==> src/rtl/dma_desc_sequencer.sv <==
// dma_desc_sequencer: descriptor FIFO feeding an AXI4-Lite master that programs
// a DMA engine (SRC, DST, LEN, CTRL), waits for its interrupt, reads STATUS,
// clears the interrupt and emits one completion record per descriptor.
// Optional build macro: DESC_TIMEOUT_EN adds a WAIT_IRQ watchdog that reports 4'hF.
module dma_desc_sequencer #(
  parameter int          QUEUE_DEPTH    = 4,
  parameter logic [31:0] REG_CTRL_OFF   = 32'h00,
  parameter logic [31:0] REG_SRC_OFF    = 32'h04,
  parameter logic [31:0] REG_DST_OFF    = 32'h08,
  parameter logic [31:0] REG_LEN_OFF    = 32'h0C,
  parameter logic [31:0] REG_STAT_OFF   = 32'h10,
  parameter logic [31:0] REG_ICLR_OFF   = 32'h14,
  parameter int          TIMEOUT_CYCLES = 200000
) (
  input  logic                           clk,
  input  logic                           rst,
  input  logic                           desc_valid,
  output logic                           desc_ready,
  input  logic [31:0]                    desc_src,
  input  logic [31:0]                    desc_dst,
  input  logic [31:0]                    desc_len,
  output logic                           cmpl_valid,
  input  logic                           cmpl_ready,
  output logic [3:0]                     cmpl_status,
  output logic                           busy,
  output logic [$clog2(QUEUE_DEPTH):0]   q_level,
  input  logic                           intr_pend,
  output logic [31:0]                    m_axil_awaddr,
  output logic                           m_axil_awvalid,
  input  logic                           m_axil_awready,
  output logic [31:0]                    m_axil_wdata,
  output logic [3:0]                     m_axil_wstrb,
  output logic                           m_axil_wvalid,
  input  logic                           m_axil_wready,
  input  logic [1:0]                     m_axil_bresp,
  input  logic                           m_axil_bvalid,
  output logic                           m_axil_bready,
  output logic [31:0]                    m_axil_araddr,
  output logic                           m_axil_arvalid,
  input  logic                           m_axil_arready,
  input  logic [31:0]                    m_axil_rdata,
  input  logic [1:0]                     m_axil_rresp,
  input  logic                           m_axil_rvalid,
  output logic                           m_axil_rready
);

  localparam int PW = $clog2(QUEUE_DEPTH);

  typedef enum logic [3:0] {
    IDLE, WR_SRC, WR_DST, WR_LEN, WR_CTRL, WAIT_IRQ, RD_STAT, WR_ICLR, CMPL
  } state_t;

  localparam logic [3:0] ST_BUS_ERR = 4'hE;

  // descriptor FIFO
  logic [31:0]   fifo_src_q [QUEUE_DEPTH];
  logic [31:0]   fifo_dst_q [QUEUE_DEPTH];
  logic [31:0]   fifo_len_q [QUEUE_DEPTH];
  logic [PW-1:0] wr_ptr_q, wr_ptr_d, rd_ptr_q, rd_ptr_d;
  logic [PW:0]   count_q, count_d;
  logic          push, pop;

  // sequencer state
  state_t      state_q, state_d;
  logic        awvalid_q, awvalid_d, wvalid_q, wvalid_d, arvalid_q, arvalid_d;
  logic [31:0] awaddr_q, awaddr_d, wdata_q, wdata_d, araddr_q, araddr_d;
  logic [31:0] dst_q, dst_d, len_q, len_d;
  logic [3:0]  stat_q, stat_d;

  // write launch request decoded by the FSM
  logic        wr_go;
  logic [31:0] wr_addr, wr_data;
  logic        wr_done, b_err;

  // only the low status nibble is meaningful
  logic unused_rdata_hi;
  assign unused_rdata_hi = ^m_axil_rdata[31:4];

  assign desc_ready = (count_q != (PW+1)'(QUEUE_DEPTH));
  assign push       = desc_valid && desc_ready;
  assign q_level    = count_q;
  assign busy       = (state_q != IDLE) || (count_q != '0);

  // FIFO pointer and occupancy update; pointers wrap naturally at the power-of-2 depth
  always_comb begin
    wr_ptr_d = wr_ptr_q;
    rd_ptr_d = rd_ptr_q;
    count_d  = count_q;
    if (push) wr_ptr_d = wr_ptr_q + PW'(1);
    if (pop)  rd_ptr_d = rd_ptr_q + PW'(1);
    case ({push, pop})
      2'b10:   count_d = count_q + (PW+1)'(1);
      2'b01:   count_d = count_q - (PW+1)'(1);
      default: count_d = count_q;
    endcase
  end

  // FIFO control registers
  always_ff @(posedge clk) begin
    if (rst) begin
      wr_ptr_q <= '0;
      rd_ptr_q <= '0;
      count_q  <= '0;
    end else begin
      wr_ptr_q <= wr_ptr_d;
      rd_ptr_q <= rd_ptr_d;
      count_q  <= count_d;
    end
  end

  // FIFO storage; contents are don't-care while their slot is empty
  always_ff @(posedge clk) begin
    if (push) begin
      fifo_src_q[wr_ptr_q] <= desc_src;
      fifo_dst_q[wr_ptr_q] <= desc_dst;
      fifo_len_q[wr_ptr_q] <= desc_len;
    end
  end

`ifdef DESC_TIMEOUT_EN
  localparam int TW = $clog2(TIMEOUT_CYCLES + 1);
  logic [TW-1:0] tmo_q, tmo_d;
  logic          tmo_hit;

  assign tmo_hit = (tmo_q == TW'(TIMEOUT_CYCLES - 1));

  // watchdog counts cycles spent in WAIT_IRQ and sits at zero elsewhere
  always_comb begin
    tmo_d = '0;
    if (state_q == WAIT_IRQ) tmo_d = tmo_q + TW'(1);
  end

  // watchdog register
  always_ff @(posedge clk) begin
    if (rst) tmo_q <= '0;
    else     tmo_q <= tmo_d;
  end
`else
  localparam int unused_timeout_cycles = TIMEOUT_CYCLES;
`endif

  // next-state, bus launch and completion-status logic
  always_comb begin
    state_d   = state_q;
    awvalid_d = awvalid_q && !m_axil_awready;
    wvalid_d  = wvalid_q  && !m_axil_wready;
    arvalid_d = arvalid_q && !m_axil_arready;
    awaddr_d  = awaddr_q;
    wdata_d   = wdata_q;
    araddr_d  = araddr_q;
    dst_d     = dst_q;
    len_d     = len_q;
    stat_d    = stat_q;
    pop       = 1'b0;
    wr_go     = 1'b0;
    wr_addr   = '0;
    wr_data   = '0;
    // B is only meaningful once both the address and data handshakes are behind us
    wr_done   = m_axil_bvalid && !awvalid_q && !wvalid_q;
    b_err     = (m_axil_bresp != 2'b00);

    case (state_q)
      IDLE: begin
        if (count_q != '0) begin
          pop   = 1'b1;
          dst_d = fifo_dst_q[rd_ptr_q];
          len_d = fifo_len_q[rd_ptr_q];
          if (fifo_len_q[rd_ptr_q] == 32'd0) begin
            stat_d  = 4'h0;
            state_d = CMPL;
          end else begin
            wr_go   = 1'b1;
            wr_addr = REG_SRC_OFF;
            wr_data = fifo_src_q[rd_ptr_q];
            state_d = WR_SRC;
          end
        end
      end
      WR_SRC: begin
        if (wr_done) begin
          if (b_err) begin
            stat_d  = ST_BUS_ERR;
            state_d = CMPL;
          end else begin
            wr_go   = 1'b1;
            wr_addr = REG_DST_OFF;
            wr_data = dst_q;
            state_d = WR_DST;
          end
        end
      end
      WR_DST: begin
        if (wr_done) begin
          if (b_err) begin
            stat_d  = ST_BUS_ERR;
            state_d = CMPL;
          end else begin
            wr_go   = 1'b1;
            wr_addr = REG_LEN_OFF;
            wr_data = len_q;
            state_d = WR_LEN;
          end
        end
      end
      WR_LEN: begin
        if (wr_done) begin
          if (b_err) begin
            stat_d  = ST_BUS_ERR;
            state_d = CMPL;
          end else begin
            wr_go   = 1'b1;
            wr_addr = REG_CTRL_OFF;
            wr_data = 32'h1;
            state_d = WR_CTRL;
          end
        end
      end
      WR_CTRL: begin
        if (wr_done) begin
          if (b_err) begin
            stat_d  = ST_BUS_ERR;
            state_d = CMPL;
          end else begin
            state_d = WAIT_IRQ;
          end
        end
      end
      WAIT_IRQ: begin
        if (intr_pend) begin
          arvalid_d = 1'b1;
          araddr_d  = REG_STAT_OFF;
          state_d   = RD_STAT;
        end
`ifdef DESC_TIMEOUT_EN
        else if (tmo_hit) begin
          stat_d  = 4'hF;
          wr_go   = 1'b1;
          wr_addr = REG_ICLR_OFF;
          wr_data = 32'h1;
          state_d = WR_ICLR;
        end
`endif
      end
      RD_STAT: begin
        if (m_axil_rvalid && !arvalid_q) begin
          if (m_axil_rresp != 2'b00) begin
            stat_d  = ST_BUS_ERR;
            state_d = CMPL;
          end else begin
            stat_d  = m_axil_rdata[3:0];
            wr_go   = 1'b1;
            wr_addr = REG_ICLR_OFF;
            wr_data = 32'h1;
            state_d = WR_ICLR;
          end
        end
      end
      WR_ICLR: begin
        if (wr_done) begin
          if (b_err) stat_d = ST_BUS_ERR;
          state_d = CMPL;
        end
      end
      CMPL: begin
        if (cmpl_ready) state_d = IDLE;
      end
      default: state_d = IDLE;
    endcase

    if (wr_go) begin
      awvalid_d = 1'b1;
      wvalid_d  = 1'b1;
      awaddr_d  = wr_addr;
      wdata_d   = wr_data;
    end
  end

  // sequencer and bus registers
  always_ff @(posedge clk) begin
    if (rst) begin
      state_q   <= IDLE;
      awvalid_q <= 1'b0;
      wvalid_q  <= 1'b0;
      arvalid_q <= 1'b0;
      awaddr_q  <= '0;
      wdata_q   <= '0;
      araddr_q  <= '0;
      dst_q     <= '0;
      len_q     <= '0;
      stat_q    <= '0;
    end else begin
      state_q   <= state_d;
      awvalid_q <= awvalid_d;
      wvalid_q  <= wvalid_d;
      arvalid_q <= arvalid_d;
      awaddr_q  <= awaddr_d;
      wdata_q   <= wdata_d;
      araddr_q  <= araddr_d;
      dst_q     <= dst_d;
      len_q     <= len_d;
      stat_q    <= stat_d;
    end
  end

  assign m_axil_awaddr  = awaddr_q;
  assign m_axil_awvalid = awvalid_q;
  assign m_axil_wdata   = wdata_q;
  assign m_axil_wstrb   = 4'hF;
  assign m_axil_wvalid  = wvalid_q;
  assign m_axil_bready  = (state_q == WR_SRC) || (state_q == WR_DST) || (state_q == WR_LEN) ||
                          (state_q == WR_CTRL) || (state_q == WR_ICLR);
  assign m_axil_araddr  = araddr_q;
  assign m_axil_arvalid = arvalid_q;
  assign m_axil_rready  = (state_q == RD_STAT);
  assign cmpl_valid     = (state_q == CMPL);
  assign cmpl_status    = stat_q;

endmodule

==> config.mk <==
export PLATFORM = ihp-sg13g2
export DESIGN_NAME = dma_desc_sequencer
export DESIGN_NICKNAME = d
export VERILOG_FILES = /design/src/rtl/dma_desc_sequencer.sv
export SDC_FILE = /design/constraint.sdc
export NUM_CORES = 1
export LEC_CHECK = 0
export BUFFER_PORTS_ARGS = -buffer_cell sg13g2_buf_2
export CAP_MARGIN = 20
export CORE_MARGIN = 30
export CORE_UTILIZATION = 55
export CTS_BUF_LIST = sg13g2_buf_4 sg13g2_buf_8 sg13g2_buf_16
export CTS_CLUSTER_SIZE = 4
export DETAILED_ROUTE_END_ITERATION = 10
export GPL_TIMING_DRIVEN = 0
export PLACE_DENSITY = 0.79
export REMOVE_ABC_BUFFERS = 1
export SETUP_SLACK_MARGIN = 0.02
export SLEW_MARGIN = 20
export SYNTH_ARGS = -nofsm -noshare
export SYNTH_HDL_FRONTEND = slang
export SYNTH_SLANG_ARGS = --single-unit
==> constraint.sdc <==
create_clock -name clk -period 5.3 [get_ports clk]
set_input_delay 1.06 -clock clk [delete_from_list [all_inputs] [get_ports clk]]
set_output_delay 1.06 -clock clk [all_outputs]
set_load 0.005 [all_outputs]
## Word-level counts from Yosys, hierarchy flattened

Memories as Yosys holds them, arrays and structs flattened. A register that Yosys moved wholly into a read port is not among the register bits.
Index checks and enable logic that the tools add are counted.
Widths: inputs -> output; s select.

- Reduce and logical (&&, ||, !) cells: 32
- Equality and inequality tests: 23
- $add $sub $neg: 4
- Muxes and demuxes: 63

Operator list:

| operator | number |
|---|---|
| $mux 32 | 6 |
| $pmux 32 s5 | 1 |
| $mux 4 | 25 |
| $pmux 4 s9 | 1 |
| $logic_not 32->1 | 1 |
| $pmux 5 s4 | 1 |
| $mux 1 | 18 |
| $eq 4x3->1 const B | 4 |
| $ne 2x2->1 const B | 8 |
| $pmux 4 s3 | 1 |
| $mux 5 | 2 |
| $reduce_and 9->1 | 1 |
| $eq 4x2->1 const B | 2 |
| $mux 2 | 4 |
| $ne 2x1->1 const B | 4 |
| $logic_and 1x1->1 | 7 |
| $logic_not 1->1 | 6 |
| $mux 3 | 2 |
| $pmux 3 s2 | 1 |
| $reduce_and 6->1 | 1 |
| $reduce_bool 2->1 | 3 |
| $reduce_bool 3->1 | 2 |
| $logic_or 1x1->1 | 5 |
| $reduce_or 5->1 | 1 |
| 13 further kinds | 15 |

- Input port bits: 142
- Register bits: 115
- Output and inout bits: 115
- Bits in writable memories: 384
- Memories: 3

Memory list:

| name | words | width | read ports | clocked after memory_dff | wr ports | RTL line | text |
|---|---|---|---|---|---|---|---|
| fifo_dst_q | 4 | 32 | 1 | 1 | 1 | 57 | `logic [31:0] fifo_dst_q [QUEUE_DEPTH];` |
| fifo_len_q | 4 | 32 | 1 | 1 | 1 | 58 | `logic [31:0] fifo_len_q [QUEUE_DEPTH];` |
| fifo_src_q | 4 | 32 | 1 | 1 | 1 | 56 | `logic [31:0] fifo_src_q [QUEUE_DEPTH];` |

## Depth between registers and ports, before layout

Gate-level depths: netlist of run 1.

- Depth after elaboration: 6
- Gate-level depth with buffers: 11

## Least setup slack after synthesis of run 1

Ideal clock, no wire load.

- Kind: in2reg
- From: input port m_axil_bresp[0]
- To: register wdata_q[22] (netlist: m_axil_wdata[22])
- Path buffers: 2
- Data arrival time: 1.964 ns
- Setup slack: 3.198 ns
- Library setup time: 0.138 ns
- Stages: 8
- Data required time: 5.162 ns
- Cells stage by stage: or4_1 > or3_1 > nor2_1 > buf_1 > buf_1 > and2_1 > a221oi_1 > a221oi_1

- Word-level cells in the longest chain between the ends: 4
- Elaborated cells between the ends (all ways): 9

Ends and longest elaborated chain:

| element | RTL line | text |
|---|---|---|
| start: declaration | 35 | `input logic [1:0] m_axil_bresp,` |
| $reduce_bool 2->1 (*) | 160 | `b_err = (m_axil_bresp != 2'b00);` |
| $mux 32, or another cell as far along | 194 | `if (b_err) begin` |
| $mux 32, or another cell as far along | 193 | `if (wr_done) begin` |
| $pmux 32 s5 or $pmux 1 s3 (tied branches) | 162 | `case (state_q)` |
| end signal: assignment | 297 | `wdata_q <= wdata_d;` |
| end: declaration | 66 | `logic [31:0] awaddr_q, awaddr_d, wdata_q, wdata_d, araddr_q, araddr_d;` |

Every way passes the cells marked *; elsewhere a longest branch is shown, timed or not.
A chain may end at the register's enable or synchronous reset.

==> summary.md, run 1 <==
| Metric | Value |
|---|---|
| CTS clock-pin slew for the worst setup and hold paths | 20 ps |
| Metal3 WL post-DR | 41.50 mm |
| Worst-path maximum fanout | 8 |
| CP startpoint kind | register |
| Kind of critical path | register to register |
| DRC | 0 |
| Final Core Density | 72.41% |
| Rows | ~70 |
| Fin crit share | 84.66% |
| Dpl cell area | 46990 µm² |
| Routed length on Metal2 | 50.68 mm |
| Routed vias | 15730 |
| Synthesized cell area | between 40000 and 50000 µm² |
| Max VDD drop | 0.007331 V |
| Synth cell types | 38 |
| R2R depth | 14 |
| Power Density | 288.1 nW/µm² |
| Busiest grt layer | Metal2 |
| Finished Cell Area | 54300 µm² |
| Die Y | between 300 and 400 µm |
| Crit path buffers/inverters | 8 |
| Min cycle time layout | 4487 ps |
| DIE AREA | 112900 µm² |
| Yosys Warn Count | 1 |
| Skew final | ~12 ps |
| Area of the multi-input gates | 15260 µm² |
| Worst-Skew Late Latency | 490 ps |
| First-pass GRT wire length | 139.4 mm |
| Tot GR Track Use | 10.90% |
| Clock Path Buffers | 4 |
| Final Setup Violations | 0 |
| Remaining Overflow, GRT | 0 |
| Metal2 Use GR | 27.19% |
| Slew @ Worst Pin | about 660 ps |
| Avg Cell Area, Syn | ~25 µm² |
| Sw Ratio | a little over 20% |
| RSZ-0062 raised after global routing | false |
| Psw | 3.225 mW |
| Vias per std cell | 6.128 |
| Die Width | 336.1 µm |
| Flop2flop setup slack | 810 ps |
| Reg-to-reg endpoint | m_axil_wdata[24]$_SDFFE_PP0P_ |
| Failing checks | max-fanout violations |
| Synth Instances | 1679 |
| Routing usage on Metal3 | around 17% |
| Max-cap violation count | 0 |
| Final Hold Fails | 0 |
| Metal4 Use GR | 0.5017% |
| Avg WL per Cell | 37.31 µm |
| Critical path endpoint category | register |
| Slowest stage cell, crit path | buf_1 |
| Storage cell area | 24690 µm² |
| Area growth from synthesis to layout | 29.55% |
| Max-slew violations | 0 |
| FF+latch count, synth | 504 |
| Post-CTS Resized | 0 |
| Initial core utilization | about 56% |
| Delay of the slowest critical-path stage | 450 ps |
| Largest net degree at the start of global routing | 17 |
| Seq/Total Area, Yosys | 58.91% |
| Fill cell count | 2831 |
| Cell mode on critical path | buf_1 |
| CTS Buf Count | 175 |
| Pins over their fanout limit | 1 |
| Worst EP required | ~5600 ps |
| CTS root buf | buf_8 |
| H-tree depth | 5 |
| Hold buffers post-CTS | 0 |
| Initial antenna violation count | 0 |
| Final RePlAce weighted congestion | 0.5634 |
| Clock power share | between 30% and 40% |
| WL Metal4 | roughly 3.5 mm |
| WL final | approximately 96 mm |
| CP delay by family, top | buffers and inverters |
| Hold path depth | 2 |
| Number of I/O port buffers | 164 |
| N_diodes | 0 |
| Status | finished, violations left |
| P_int | 12.42 mW |
| Beginning of the worst hold path | m_axil_araddr[4]$_SDFFE_PP0P_ |
| Critical path cell sequence | buf_1, buf_1, buf_1, mux4_1, nor4_2, nand4_1, o21ai_1, buf_1, buf_1, nand2_2, buf_1, buf_1, buf_1, a221oi_1 |
| First-iteration detailed-routing DRC count | 942 |
| Combinational Power Share | between 10% and 20% |
| Sink Count | between 500 and 600 |
| TritonCTS clock tree | built |
| Setup bufs post-CTS | 0 |
| Leading register cell type out of synthesis | dfrbpq_1 |
| Initial DRT Pass Iterations | 5 |
| Vias in the first global route | 16640 |
| Hold/Removal Path Class | register to register |
| Worst Hold End | m_axil_araddr[4]$_SDFFE_PP0P_ |
| Io pins | between 200 and 300 |
| Final Total Pwr | 15.65 mW |
| Placeable Area | ~75000 µm² |
| Final nets | 2709 |
| Pleak | 1798 nW |
| Part of the power in registers | between 40% and 50% |
| Most common cell after layout, fill and taps aside | tiehi |
| Share of post-route cells with drive strength above 1 | ~14% |
| Well tap count | 0 |
| Most frequent cells in the layout | tiehi, dfrbpq_1, mux2_1 |
| Max-slew headroom | around three quarters |
| F_max | 0.2229 GHz |
| HPWL Detailed | 70.69 mm |
| DRT antenna net count | 0 |
| Worst EP arrival | 4810 ps |
-- logic make-up after synthesis --
| family | after synthesis | synth area share [%] |
|---|---|---|
| flip-flops | 504 | 58.91 |
| multiplexers | 482 | 25.44 |
| AND/OR/NAND/NOR | 293 | 6.100 |
| buffers and inverters | 218 | 4.636 |
| AO/OA/AOI/OAI | 173 | 4.641 |
| XOR/XNOR | 7 | 0.2424 |
| other | 2 | 0.03463 |
-- tightest hold or removal path, stage by stage, from the launching register on --
cell      delay [ps]
dfrbpq_1         170
inv_1             30
a21oi_1           50
-- flip-flops by register name, indices dropped and copies added (netlist names), named ones only --
register / flops
rd_ptr_q: 2
len_q: 32
dst_q: 32
fifo_src_q: 128
m_axil_wdata: 32
fifo_len_q: 128
m_axil_arvalid: 1
cmpl_status: 4
wr_ptr_q: 2
fifo_dst_q: 128
m_axil_awvalid: 1
q_level: 3
m_axil_wvalid: 1
state_q: 4
m_axil_awaddr: 3
m_axil_araddr: 1
-- cells in the mapped netlist, drive strengths merged, types with 2 or more instances --
cell    count  area [µm²]
a21o        5       63.50
a21oi      89       807.4
a221oi     65       943.5
a22oi       2       21.70
and2       36       326.6
and3        2       25.40
and4        2       29.03
buf       206        1878
dfrbpq    504       24690
inv        12       65.32
mux2      386        7004
mux4       96        3658
nand2     141        1027
nand2b     11       105.2
nand3       6       54.43
nand3b      3       38.10
nand4       4       43.55
nor2       19       141.5
nor2b      10       90.72
nor3       42       388.3
nor4       11       217.7
o21ai      12       108.9
or2         3       27.22
or4         2       29.03
xnor2       3       43.55
xor2        4       58.06
-- area by class of cell --
class	instances	area share (%)
inverter	12	0.1203
tie	568	7.592
clock buffer	177	13.46
sequential	504	45.47
timing repair buffer	351	5.240
multi-input combinational	955	28.11
-- power by group through the flow --
stage          Sequential [mW]  Clock, mW  Combinational (mW)
3_5_place_dp              7.25          0                2.38
3_3_place_gp              7.35          0                2.54
2_1_floorplan             7.17          0                1.79
6_report                  7.22       5.98                2.45
5_1_grt                   7.31       6.15                2.62
4_1_cts                   7.22       5.97                2.42
-- how the worst max path moves through the flow --
| stage | to | slack (ps) | cells past startpoint |
|---|---|---|---|
| 2_1_floorplan | fifo_dst_q[0][0]$_DFFE_PP_ | -1050 | 4 |
| 3_3_place_gp | fifo_dst_q[0][25]$_DFFE_PP_ | -5130 | 5 |
| 3_5_place_dp | m_axil_wdata[30]$_SDFFE_PP0P_ | 970 | 14 |
| 4_1_cts | m_axil_wdata[19]$_SDFFE_PP0P_ | 880 | 14 |
| 5_1_grt | m_axil_wdata[19]$_SDFFE_PP0P_ | 580 | 14 |
| 6_report | m_axil_wdata[24]$_SDFFE_PP0P_ | 810 | 14 |
-- metrics by stage --
step	hold WS, ps	setup WS, ps	TNS [ps]	cells
after floorplan	270.1	-1054	-101170	2039
after global placement	281.7	-5131	-1020020	2203
after detailed placement	283.9	966.8	0	2390
after CTS	289.2	877.1	0	2567
after global routing	306.9	578.6	0	2567
final	289.9	813.1	0	2567
-- per-layer routing --
layer   up-vias  share of wire [%]
Metal5        -              0.096
Metal4       13                3.7
Metal3      433                 43
Metal2     7471                 53
Metal1     7813                  -
No activity file was read; power rests on OpenSTA's default activity.
==> run 2: changes to the inputs <==
- CORE_UTILIZATION: 55 -> 53
- PLACE_DENSITY: 0.79 -> 0.8
- clock period: 5.3 -> 3.79 ns (I/O delays scaled with it)
==> summary.md, run 2 (synthesis results as in run 1) <==
| Metric | Value |
|---|---|
| Most common cell after layout, fill and taps aside | tiehi |
| Max VDD drop | 0.006720 V (-8.3%) |
| Failing checks | max-fanout violations |
| Rows | 74 (+2.8%) |
| Hold buffers post-CTS | 0 (unchanged) |
| Finished Cell Area | 55110 µm² (+1.5%) |
| Clock power share | 40.2% (+2.0 points) |
| Worst Setup EP | m_axil_wdata[16]$_SDFFE_PP0P_ |
| Critical path cell sequence | buf_2, buf_2, buf_4, mux4_1, nor4_2, nand4_1, o21ai_1, buf_1, buf_2, nand2_2, buf_1, buf_1, buf_1, a221oi_1 |
| Min cycle time layout | 3573 ps (-914.3 ps) |
| CP startpoint kind | register |
| Pins over their fanout limit | 1 (unchanged) |
| Part of the power in registers | 44.7% (-1.5 points) |
| RSZ-0062 raised after global routing | false |
| R2R depth | 14 (unchanged) |
| Vias per std cell | 6.096 (-0.53%) |
| Crit path buffers/inverters | 8 (unchanged) |
| CTS Buf Count | 175 (unchanged) |
| Placeable Area | 78550 µm² (+4.7%) |
| H-tree depth | 5 (unchanged) |
| Remaining Overflow, GRT | 0 (unchanged) |
| Vias in the first global route | 17010 (+2.2%) |
| Die Y | 341.2 µm (+1.5%) |
| Clock Path Buffers | 4 (unchanged) |
| Largest regs | fifo_dst_q (128), fifo_len_q (128), fifo_src_q (128) |
| Hold/Removal Path Class | register to register |
| Status | finished, violations left |
| Critical path endpoint category | register |
| Max-slew headroom | 74.28% (+0.41 points) |
| Avg WL per Cell | 37.28 µm (about the same) |
| Final Core Density | 70.17% (-2.2 points) |
| Io pins | 257 (unchanged) |
| Worst-Skew Late Latency | 380 ps (-110 ps) |
| First-iteration detailed-routing DRC count | 833 (-12%) |
| Worst EP arrival | 3790 ps (-1020 ps) |
| Slowest stage cell, crit path | mux4_1 |
| Final Hold Fails | 0 (unchanged) |
| Flop2flop setup slack | 220 ps (-600 ps) |
| Initial core utilization | 53.36% (-2.5 points) |
| Dpl cell area | 47010 µm² (about the same) |
| Final RePlAce weighted congestion | 0.5476 (-2.8%) |
| Final Setup Violations | 0 (unchanged) |
| Final nets | 2716 (+0.26%) |
| Die Width | 341.2 µm (+1.5%) |
| Worst EP required | 4010 ps (-1620 ps) |
| Well tap count | 0 (unchanged) |
| Fin crit share | 94.26% (+9.6 points) |
| Sink Count | 504 (unchanged) |
| First-pass GRT wire length | 140.1 mm (+0.53%) |
| Delay of the slowest critical-path stage | 320 ps (-130 ps) |
| CTS root buf | buf_16 |
| N_diodes | 0 (unchanged) |
| Max-slew violations | 0 (unchanged) |
| P_int | 18.01 mW (+45%) |
| Initial antenna violation count | 0 (unchanged) |
| Psw | 4.599 mW (+43%) |
| WP depth | 14 (unchanged) |
| Initial DRT Pass Iterations | 5 (unchanged) |
| Routed vias | 15690 (-0.25%) |
| CP delay by family, top | buffers and inverters |
| Kind of critical path | register to register |
| Setup TNS | 0 ps (unchanged) |
| HPWL Detailed | 70.55 mm (-0.20%) |
| F_max | 0.2799 GHz (+26%) |
| Most frequent cells in the layout | tiehi, dfrbpq_1, mux2_1 |
| Cell mode on critical path | buf_1 |
| WL final | 95.97 mm (+0.21%) |
| CTS clock-pin slew for the worst setup and hold paths | 20 ps (about the same) |
| DRC | 0 (unchanged) |
| Sw Ratio | 20.34% (-0.27 points) |
| Slew @ Worst Pin | 645.0 ps (-10.22 ps) |
| Pleak | 1990 nW (+11%) |
| Share of post-route cells with drive strength above 1 | 14.26% (+0.47 points) |
| Worst-path maximum fanout | 8 (unchanged) |
| DRT antenna net count | 0 (unchanged) |
| DIE AREA | 116400 µm² (+3.1%) |
| Skew final | 14.58 ps (+3.062 ps) |
| Largest net degree at the start of global routing | 17 (unchanged) |
| Tot GR Track Use | 10.61% (-0.30 points) |
| Combinational Power Share | 15.1% (-0.5 points) |
| Number of I/O port buffers | 164 (unchanged) |
| TritonCTS clock tree | built |
| Power Density | 410.2 nW/µm² (+42%) |
| Reg-to-reg endpoint | m_axil_wdata[16]$_SDFFE_PP0P_ |
| Max-cap violation count | 0 (unchanged) |
| Area growth from synthesis to layout | 31.49% |
run 2: cell type report:
| class | instances | area (µm²) |
|---|---|---|
| clock buffer | 177 | 8029 |
| inverter | 12 | 65.32 |
| timing repair buffer | 358 | 2941 |
| sequential | 504 | 24690 |
| fill | 3068 | 23430 |
| multi-input combinational | 955 | 15260 |
| tie | 568 | 4122 |
run 2: tightest hold or removal path, cell delays in order, from the launching register on:
cell and delay [ps]:
dfrbpq_1 170, nand2_1 40, a21oi_1 50
run 2: timing repair:
| action | CTS | global route |
|---|---|---|
| gates cloned | 0 | 0 |
| setup endpoints to repair | 32 | 13 |
| setup buffers | 0 | 5 |
| endpoints found under the hold margin | 0 | 0 |
| resized for setup | 11 | 3 |
| pin swaps | 0 | 3 |
run 2: metal layers:
metal,vias to the layer above,global-route usage (%),routed length [µm]
Metal3,397,16.65,41600
Metal4,4,0.2361,2769
Metal5,-,0,17
Metal1,7827,-,-
Metal2,7462,26.54,51590
run 2: through the flow:
stage               setup slack [ps]  total power [mW]  std cells  hold slack [ps]
floorplan                      -2262             12.53       2039            270.1
global placement               -6300             13.83       2203            287.2
detailed placement            -612.4             13.45       2393            289.9
CTS                            45.75             22.59       2570            297.7
global route                   45.56             23.25       2574            307.6
finish                         217.4             22.61       2574            296.7
run 2: power groups by stage:
stage          registers (mW)  logic, mW  clock network, mW
2_1_floorplan            10.0       2.50                  0
3_3_place_gp             10.3       3.55                  0
3_5_place_dp             10.1       3.32                  0
4_1_cts                  10.1       3.38               9.10
5_1_grt                  10.2       3.66               9.36
6_report                 10.1       3.41               9.09
run 2: how the worst min path moves through the flow:
stage,start,end,slack [ps],depth (start not counted)
3_5_place_dp,len_q[4]$_SDFFE_PP0P_,len_q[4]$_SDFFE_PP0P_,290,2
2_1_floorplan,len_q[10]$_SDFFE_PP0P_,len_q[10]$_SDFFE_PP0P_,270,2
3_3_place_gp,len_q[17]$_SDFFE_PP0P_,len_q[17]$_SDFFE_PP0P_,290,2
4_1_cts,len_q[5]$_SDFFE_PP0P_,len_q[5]$_SDFFE_PP0P_,300,2
6_report,len_q[5]$_SDFFE_PP0P_,len_q[5]$_SDFFE_PP0P_,300,2
5_1_grt,len_q[4]$_SDFFE_PP0P_,len_q[4]$_SDFFE_PP0P_,310,2
